[src/rtl/audio_gain_apply.sv]
`timescale 1ns/1ps
// -----------------------------------------------------------------------------
// audio_gain_apply
//
// Scales a stream of signed audio samples by an 8-bit unsigned Q1.7 gain code
// (0x80 = 1.0). The working gain ramps toward the requested code by at most
// RAMP_STEP per accepted sample, so a switch change never causes zipper noise.
// After reset the working gain is 0, so the output fades in from mute.
//
// Datapath: two register stages.
//   stage 1 : product = in_data * {1'b0, gain_cur}  (uses gain before the
//             ramp update made in the same cycle)
//   stage 2 : add 2^(FRAC_W-1), arithmetic shift right FRAC_W (round half
//             toward +inf), saturate to the DATA_W signed range
//
// Handshake (valid/ready, both sides):
//   A word moves across an interface on a rising edge where valid && ready.
//   A producer holding valid keeps its data stable until the transfer.
//   ready may depend combinationally on downstream ready but never on the
//   same-side valid, so no combinational loop can form through the block.
//
// Ports:
//   clk, rst        clock, asynchronous active-high reset
//   gain_target     requested gain code (may change on any cycle)
//   in_data/valid/ready    input sample stream
//   out_data/valid/ready   scaled, rounded, saturated output stream
//   gain_cur        working gain currently applied to new samples
//   ramp_busy       gain_cur != gain_target (combinational)
//   dbg_ramp_state  ramp FSM state: 0 IDLE, 1 RAMP_UP, 2 RAMP_DOWN
// -----------------------------------------------------------------------------
module audio_gain_apply #(
    parameter int DATA_W    = 16,
    parameter int GAIN_W    = 8,
    parameter int FRAC_W    = 7,
    parameter int RAMP_STEP = 1
) (
    input  logic                     clk,
    input  logic                     rst,
    input  logic        [GAIN_W-1:0] gain_target,
    input  logic signed [DATA_W-1:0] in_data,
    input  logic                     in_valid,
    output logic                     in_ready,
    output logic signed [DATA_W-1:0] out_data,
    output logic                     out_valid,
    input  logic                     out_ready,
    output logic        [GAIN_W-1:0] gain_cur,
    output logic                     ramp_busy,
    output logic               [1:0] dbg_ramp_state
);

    // Product of a signed DATA_W sample and a zero-extended GAIN_W gain.
    localparam int PROD_W = DATA_W + GAIN_W + 1;
    // One extra bit so adding the rounding constant can never overflow.
    localparam int SUM_W  = PROD_W + 1;

    localparam logic signed [SUM_W-1:0] RND_CONST =
        {{(SUM_W-FRAC_W){1'b0}}, 1'b1, {(FRAC_W-1){1'b0}}};
    localparam logic signed [SUM_W-1:0] SAT_MAX =
        {{(SUM_W-DATA_W+1){1'b0}}, {(DATA_W-1){1'b1}}};
    localparam logic signed [SUM_W-1:0] SAT_MIN =
        {{(SUM_W-DATA_W+1){1'b1}}, {(DATA_W-1){1'b0}}};
    localparam logic [GAIN_W-1:0] STEP = GAIN_W'(RAMP_STEP);

    typedef enum logic [1:0] {
        IDLE      = 2'd0,
        RAMP_UP   = 2'd1,
        RAMP_DOWN = 2'd2
    } ramp_state_t;

    // ---------------------------------------------------------------------
    // State
    // ---------------------------------------------------------------------
    logic                     s1_valid_q, s1_valid_d;
    logic signed [PROD_W-1:0] s1_prod_q,  s1_prod_d;
    logic                     s2_valid_q, s2_valid_d;
    logic signed [DATA_W-1:0] s2_data_q,  s2_data_d;
    logic        [GAIN_W-1:0] gain_cur_q, gain_cur_d;
    ramp_state_t              state_q,    state_d;

    // ---------------------------------------------------------------------
    // Handshake
    // ---------------------------------------------------------------------
    logic s1_adv;
    logic accept;

    // Stage 1 may hand its word to stage 2 when stage 2 is empty or is
    // itself draining this cycle; that is what allows full throughput.
    assign s1_adv   = !s2_valid_q || out_ready;
    assign in_ready = !s1_valid_q || s1_adv;
    assign accept   = in_valid && in_ready;

    // ---------------------------------------------------------------------
    // Stage 1 multiply
    // ---------------------------------------------------------------------
    logic signed [PROD_W-1:0] mul_a;
    logic signed [PROD_W-1:0] mul_b;
    logic signed [PROD_W-1:0] product;

    always_comb begin
        mul_a   = PROD_W'(in_data);
        mul_b   = PROD_W'({1'b0, gain_cur_q});
        // PROD_W holds the full product exactly, so truncation loses nothing.
        product = mul_a * mul_b;
    end

    // ---------------------------------------------------------------------
    // Stage 2 round and saturate
    // ---------------------------------------------------------------------
    logic signed [SUM_W-1:0]  rnd_sum;
    logic signed [SUM_W-1:0]  rnd_shift;
    logic signed [DATA_W-1:0] sat_data;

    always_comb begin
        rnd_sum   = SUM_W'(s1_prod_q) + RND_CONST;
        // Arithmetic shift floors, so +half then floor rounds half upward.
        rnd_shift = rnd_sum >>> FRAC_W;
        if (rnd_shift > SAT_MAX) begin
            sat_data = SAT_MAX[DATA_W-1:0];
        end else if (rnd_shift < SAT_MIN) begin
            sat_data = SAT_MIN[DATA_W-1:0];
        end else begin
            sat_data = rnd_shift[DATA_W-1:0];
        end
    end

    // ---------------------------------------------------------------------
    // Pipeline next state
    // ---------------------------------------------------------------------
    always_comb begin
        s1_valid_d = s1_valid_q;
        s1_prod_d  = s1_prod_q;
        s2_valid_d = s2_valid_q;
        s2_data_d  = s2_data_q;

        // Stage 2 only changes when it can advance, which keeps out_data
        // frozen while the consumer stalls.
        if (s1_adv) begin
            s2_valid_d = s1_valid_q;
            if (s1_valid_q) begin
                s2_data_d = sat_data;
            end
        end

        if (in_ready) begin
            s1_valid_d = in_valid;
            if (accept) begin
                s1_prod_d = product;
            end
        end
    end

    always_ff @(posedge clk or posedge rst) begin
        if (rst) begin
            s1_valid_q <= 1'b0;
            s1_prod_q  <= '0;
            s2_valid_q <= 1'b0;
            s2_data_q  <= '0;
        end else begin
            s1_valid_q <= s1_valid_d;
            s1_prod_q  <= s1_prod_d;
            s2_valid_q <= s2_valid_d;
            s2_data_q  <= s2_data_d;
        end
    end

    // ---------------------------------------------------------------------
    // Gain ramp FSM
    // Evaluated only on accepted samples, so the ramp rate is tied to the
    // sample rate and an idle stream leaves the gain untouched. Direction is
    // decided fresh each time, so a target change mid-ramp reverses at once.
    // ---------------------------------------------------------------------
    logic [GAIN_W-1:0] gain_diff;
    logic [GAIN_W-1:0] gain_step;

    always_comb begin
        gain_cur_d = gain_cur_q;
        state_d    = state_q;
        gain_diff  = '0;
        gain_step  = '0;

        if (accept) begin
            if (gain_target > gain_cur_q) begin
                gain_diff  = gain_target - gain_cur_q;
                // Clamping the step to the remaining distance prevents
                // overshoot and therefore any wrap of the unsigned gain.
                gain_step  = (gain_diff < STEP) ? gain_diff : STEP;
                gain_cur_d = gain_cur_q + gain_step;
                state_d    = RAMP_UP;
            end else if (gain_target < gain_cur_q) begin
                gain_diff  = gain_cur_q - gain_target;
                gain_step  = (gain_diff < STEP) ? gain_diff : STEP;
                gain_cur_d = gain_cur_q - gain_step;
                state_d    = RAMP_DOWN;
            end else begin
                state_d    = IDLE;
            end
        end
    end

    always_ff @(posedge clk or posedge rst) begin
        if (rst) begin
            gain_cur_q <= '0;
            state_q    <= IDLE;
        end else begin
            gain_cur_q <= gain_cur_d;
            state_q    <= state_d;
        end
    end

    // ---------------------------------------------------------------------
    // Outputs
    // ---------------------------------------------------------------------
    assign out_valid      = s2_valid_q;
    assign out_data       = s2_data_q;
    assign gain_cur       = gain_cur_q;
    assign dbg_ramp_state = state_q;
    // Held low during reset so the flag reads idle while the gain is forced.
    assign ramp_busy      = !rst && (gain_cur_q != gain_target);

endmodule

[config.mk]
export PLATFORM = ihp-sg13g2
export DESIGN_NAME = audio_gain_apply
export DESIGN_NICKNAME = d
export VERILOG_FILES = /design/src/rtl/audio_gain_apply.sv
export SDC_FILE = /design/constraint.sdc
export NUM_CORES = 1
export LEC_CHECK = 0
export ABC_AREA = 0
export BUFFER_PORTS_ARGS = -buffer_cell sg13g2_buf_4
export CORE_MARGIN = 24
export CORE_UTILIZATION = 30
export CTS_CLUSTER_SIZE = 6
export DETAILED_ROUTE_END_ITERATION = 10
export SLEW_MARGIN = 5
export SYNTH_ARGS = -nofsm -noshare
export SYNTH_HDL_FRONTEND = slang
export SYNTH_SLANG_ARGS = --single-unit
[constraint.sdc]
create_clock -name clk -period 6.9 [get_ports clk]
set_input_delay 0.345 -clock clk [delete_from_list [all_inputs] [get_ports clk]]
set_output_delay 0.345 -clock clk [all_outputs]
set_load 0.01 [all_outputs]
# == Yosys cells after proc, flatten, opt, wreduce, memory -nomap -nowiden ==
# Cells that the tools add are included.
# classes
reduce_logical,11
order_cmp,6
multipliers,1
eq_ne,1
mux,8
add_sub_neg,5
# op_table
operator,n
16-bit two-way mux,2
8-bit two-way mux,4
"25-bit by 8-bit adder with 26-bit output, second input constant",1
16-bit by 9-bit multiplier with 25-bit output,1
8-bit subtractor,3
"19-bit by 16-bit > comparator with 1-bit output, second input constant",1
"19-bit by 16-bit less-than comparator with 1-bit output, second input constant",1
"8-bit by 1-bit less-than comparator with 1-bit output, second input constant",2
8-bit adder,1
8-bit > comparator,1
8-bit less-than comparator,1
8-bit != test,1
2-bit AND reduction,3
2-bit two-way mux,2
1-bit logical NOT,3
1-bit logical AND,2
1-bit logical OR,2
2-bit nonzero test,1
# totals
reg_bits,53
output_inout_bits,29
word_cells,38

# == Longest topological paths before layout ==
# logic_depth
word_depth,6
depth_mapped,22

# == Least setup slack after synthesis ==
# Ideal clock, no wire load.
# synth_path
path_kind,input to register
from,input port in_data[1]
to,register s1_prod_q[21]
cell_stages,20
arrival_ns,2.856
path_slack_ns,3.917
required_time_ns,6.773
cell_sequence,buf_4 nand2_1 xor2_1 xor2_1 xnor2_1 mux2_1 a22oi_1 a22oi_1 buf_1 o21ai_1 nand3_1 a221oi_1 buf_2 a221oi_1 nor4_2 a221oi_1 nand3b_1 a21o_1 mux2_1 nand3b_1
# synth_between
elab_chain_len,1
# synth_lines
item,line,rtl
from (decl),40,"input logic signed [DATA_W-1:0] in_data,"
16-bit by 9-bit multiplier with 25-bit output,103,product = mul_a * mul_b;
to (signal assigned),160,s1_prod_q <= s1_prod_d;
to (decl),74,"logic signed [PROD_W-1:0] s1_prod_q, s1_prod_d;"
# No other way between the ends.
# A chain may end at the register's enable or synchronous reset.

# == Worst setup path in the final report ==
# Same ends and word-level chain as after synthesis.

==> results.toml <==
[run_status]
outcome = "finished clean"

[routing]
drt_pass1_iterations = 4
vias = 8479
routed_wl_um = 30800
final_antenna_net_count = 0
via_per_inst = 6.20
drt_iter0_markers = 463
wl_per_cell_um = 22.5
drc_errors = 0

[floorplan]
die_area_um2 = 72800
coreArea_um2 = 48600
die_h_um = 270
row_count = 58
num_io_pins = 57
initial_core_util_pct = 30.4
tap_cells = 0
die_width_um = 270

[logic_synthesis]
ys_types = 29
yosys_warnings = 1
synthFlopType = "dfrbpq_1"
synth_nets = 1336
syn-cell-area_um2 = 14800
ys_seq_area_share_pct = 15.3
synth_common_cells = "nand2_1, o21ai_1, xnor2_1, nor2_1, a21oi_1"
synth-seq-cells = 46
synth_area_leaders = "dfrbpq_1, xnor2_1, nand2_1, o21ai_1, xor2_1"
syn_avg_cell_area_um2 = 11.3
synth.largest_area_cell = "dfrbpq_1"
syn_inst = 1308
netlist.area_leader.share_pct = 15.3
synth_most_common_cell = "nand2_1"

[timing]
rsz0062_at_grt = "false"
timing.hold.ws_ns = 0.282
worst_pin_slew_ns = 0.461
relSlewSlack_pct = 81.6
max_freq_ghz = 0.270
skew_ns = 0.00426
setup_viol = 0
tns_ns = 0
final_hold_viol_count = 0
drv_slew = 0
final_period_minus_worst_setup_slack_ns = 3.71
fin_crit_sh_pct = 53.7
drv_fanout = 0

[clock_network]
cts_max_level = 3
numCtsBuffers = 9
clock_latency_ns = 0.17
cts_hold_buf = 0
clk_pin_slew_worst_paths_ns = 0.03
cts_setup_buffers = 0
root_buffer = "buf_8"
ctsResizeCount = 0
cts_tree = "built"
clkSinkCount = 46
clk_path_buf_depth = 2

[setup_path]
cp_max_fo = 8
max_stage_delay_ns = 0.40
crit_family = "compound AO/OA/AOI/OAI gates"
worst_path_max_delay_cell = "a221oi_1"
regToRegSetupSlack_ns = 3.25
critPathKind = "input port to register"
cp-start-kind = "input port"
crit_top_cell = "a221oi_1"
path_buf_inv = 3
end_kind = "register"
crit_chain = "buf_4 > buf_1 > buf_1 > nand2_1 > xor2_1 > xor2_1 > xnor2_1 > mux2_1 > a22oi_1 > a22oi_1 > o21ai_1 > nand3_1 > a221oi_1 > a221oi_1 > nor4_2 > a221oi_1 > nand3b_1 > a21o_1 > mux2_1 > nand3b_1"
crit_required_ns = 6.95
arrival_ns = 3.76

[cells_and_area]
utilization_pct = 31.7
layout-drive-gt1-share_pct = 5.19
postLayoutCellArea_um2 = 15400
areaGrowthSynthToFinish_pct = 4.42
multi_input_area_um2 = 11200
fillCellCount = 3392
diodes = 0
regArea_um2 = 2250
fin_nets = 1395

[placement]
numPortBuffers = 56
dpl_cell_area_um2 = 15200
place.gp.congestion = 0.492
hpwlAfterDp_um = 25800

[global_route]
grt_max_degree = 9
gr-usage-metal2_pct = 13.5
grt_pass1_wl_um = 49700
grt_pass1_vias = 8217
grt_use_metal4_pct = 0.0118
globalRoutemetal3Util_pct = 9.07
grt_overflow = 0
grt.busiest_layer = "Metal2"
grt_util_all_layers_pct = 5.52
antenna_found_initial = 0

[worst_hold_path]
hp-class = "register to register"

[run]
drv_cap = 0
==> logic make-up (layout without fill, tap and decap cells) <==
kind of cell	Yosys count	in the layout	share of synthesized area (%)
flops	46	46	15.3
xor+xnor	216	216	21.2
mux	12	12	1.47
simple gates	576	576	32.2
compound gates	311	311	20.9
buf+inv	147	206	8.91
==> layout by cell type (no fill, tap or decap), types with 12 or more instances in the layout <==
cell type	Yosys	final
nand2_1	238	238
o21ai_1	146	146
xnor2_1	146	146
nor2_1	107	107
buf_1	60	97
a21oi_1	81	81
xor2_1	70	70
buf_4	18	56
dfrbpq_1	46	46
inv_1	42	44
a22oi_1	43	43
nand2b_1	42	42
and2_1	37	37
nor2b_1	28	28
nand4_1	27	27
nand3_1	25	25
or2_1	22	22
a21o_1	21	21
a221oi_1	20	20
nor3_1	18	18
nand3b_1	14	14
mux2_1	12	12
==> final cells by class <==
class / instances / area share, %
clock buffer: 9 / 1.38
clock inverter: 2 / 0.0706
inverter: 42 / 1.48
multi-input combinational: 1115 / 72.6
sequential: 46 / 14.6
timing repair buffer: 153 / 9.84
==> flip-flops by register name (all words and copies together) (netlist names) <==
signal,flops
s1_valid_q,1
out_data,16
out_valid,1
dbg_ramp_state,2
s1_prod_q,18
gain_cur,8
==> final timing paths <==
kind	start	end	depth (start not counted)
min in group asynchronous	rst	s1_prod_q[13]	2
hold reg to reg	out_data[7]	out_data[7]	2
max in group asynchronous	rst	s1_prod_q[19]	5
setup / recovery	in_data[1]	s1_prod_q[21]	20
setup reg to reg	gain_cur[5]	s1_prod_q[21]	18
hold / removal	out_data[7]	out_data[7]	2
==> through the flow <==
step,cells,worst slack [ns]
floorplan,1308,3.92
global placement,1356,3.13
detailed placement,1356,3.01
CTS,1367,3.20
global route,1367,2.82
finish,1367,3.19
==> metal layers <==
metal,vias up,part of all wire [%],routed length [um]
Metal2,3811,52,16000
Metal4,0,2.9,880
Metal1,4495,-,-
Metal5,-,0,0
Metal3,173,45,13900
==> tightest hold or removal path: stages (launching register included) <==
cell      delay [ns]
dfrbpq_1        0.18
nand2_1         0.04
o21ai_1         0.04
Power is not shown: default switching activity piles up to over one toggle a cycle in this logic, so the estimate is an artifact.
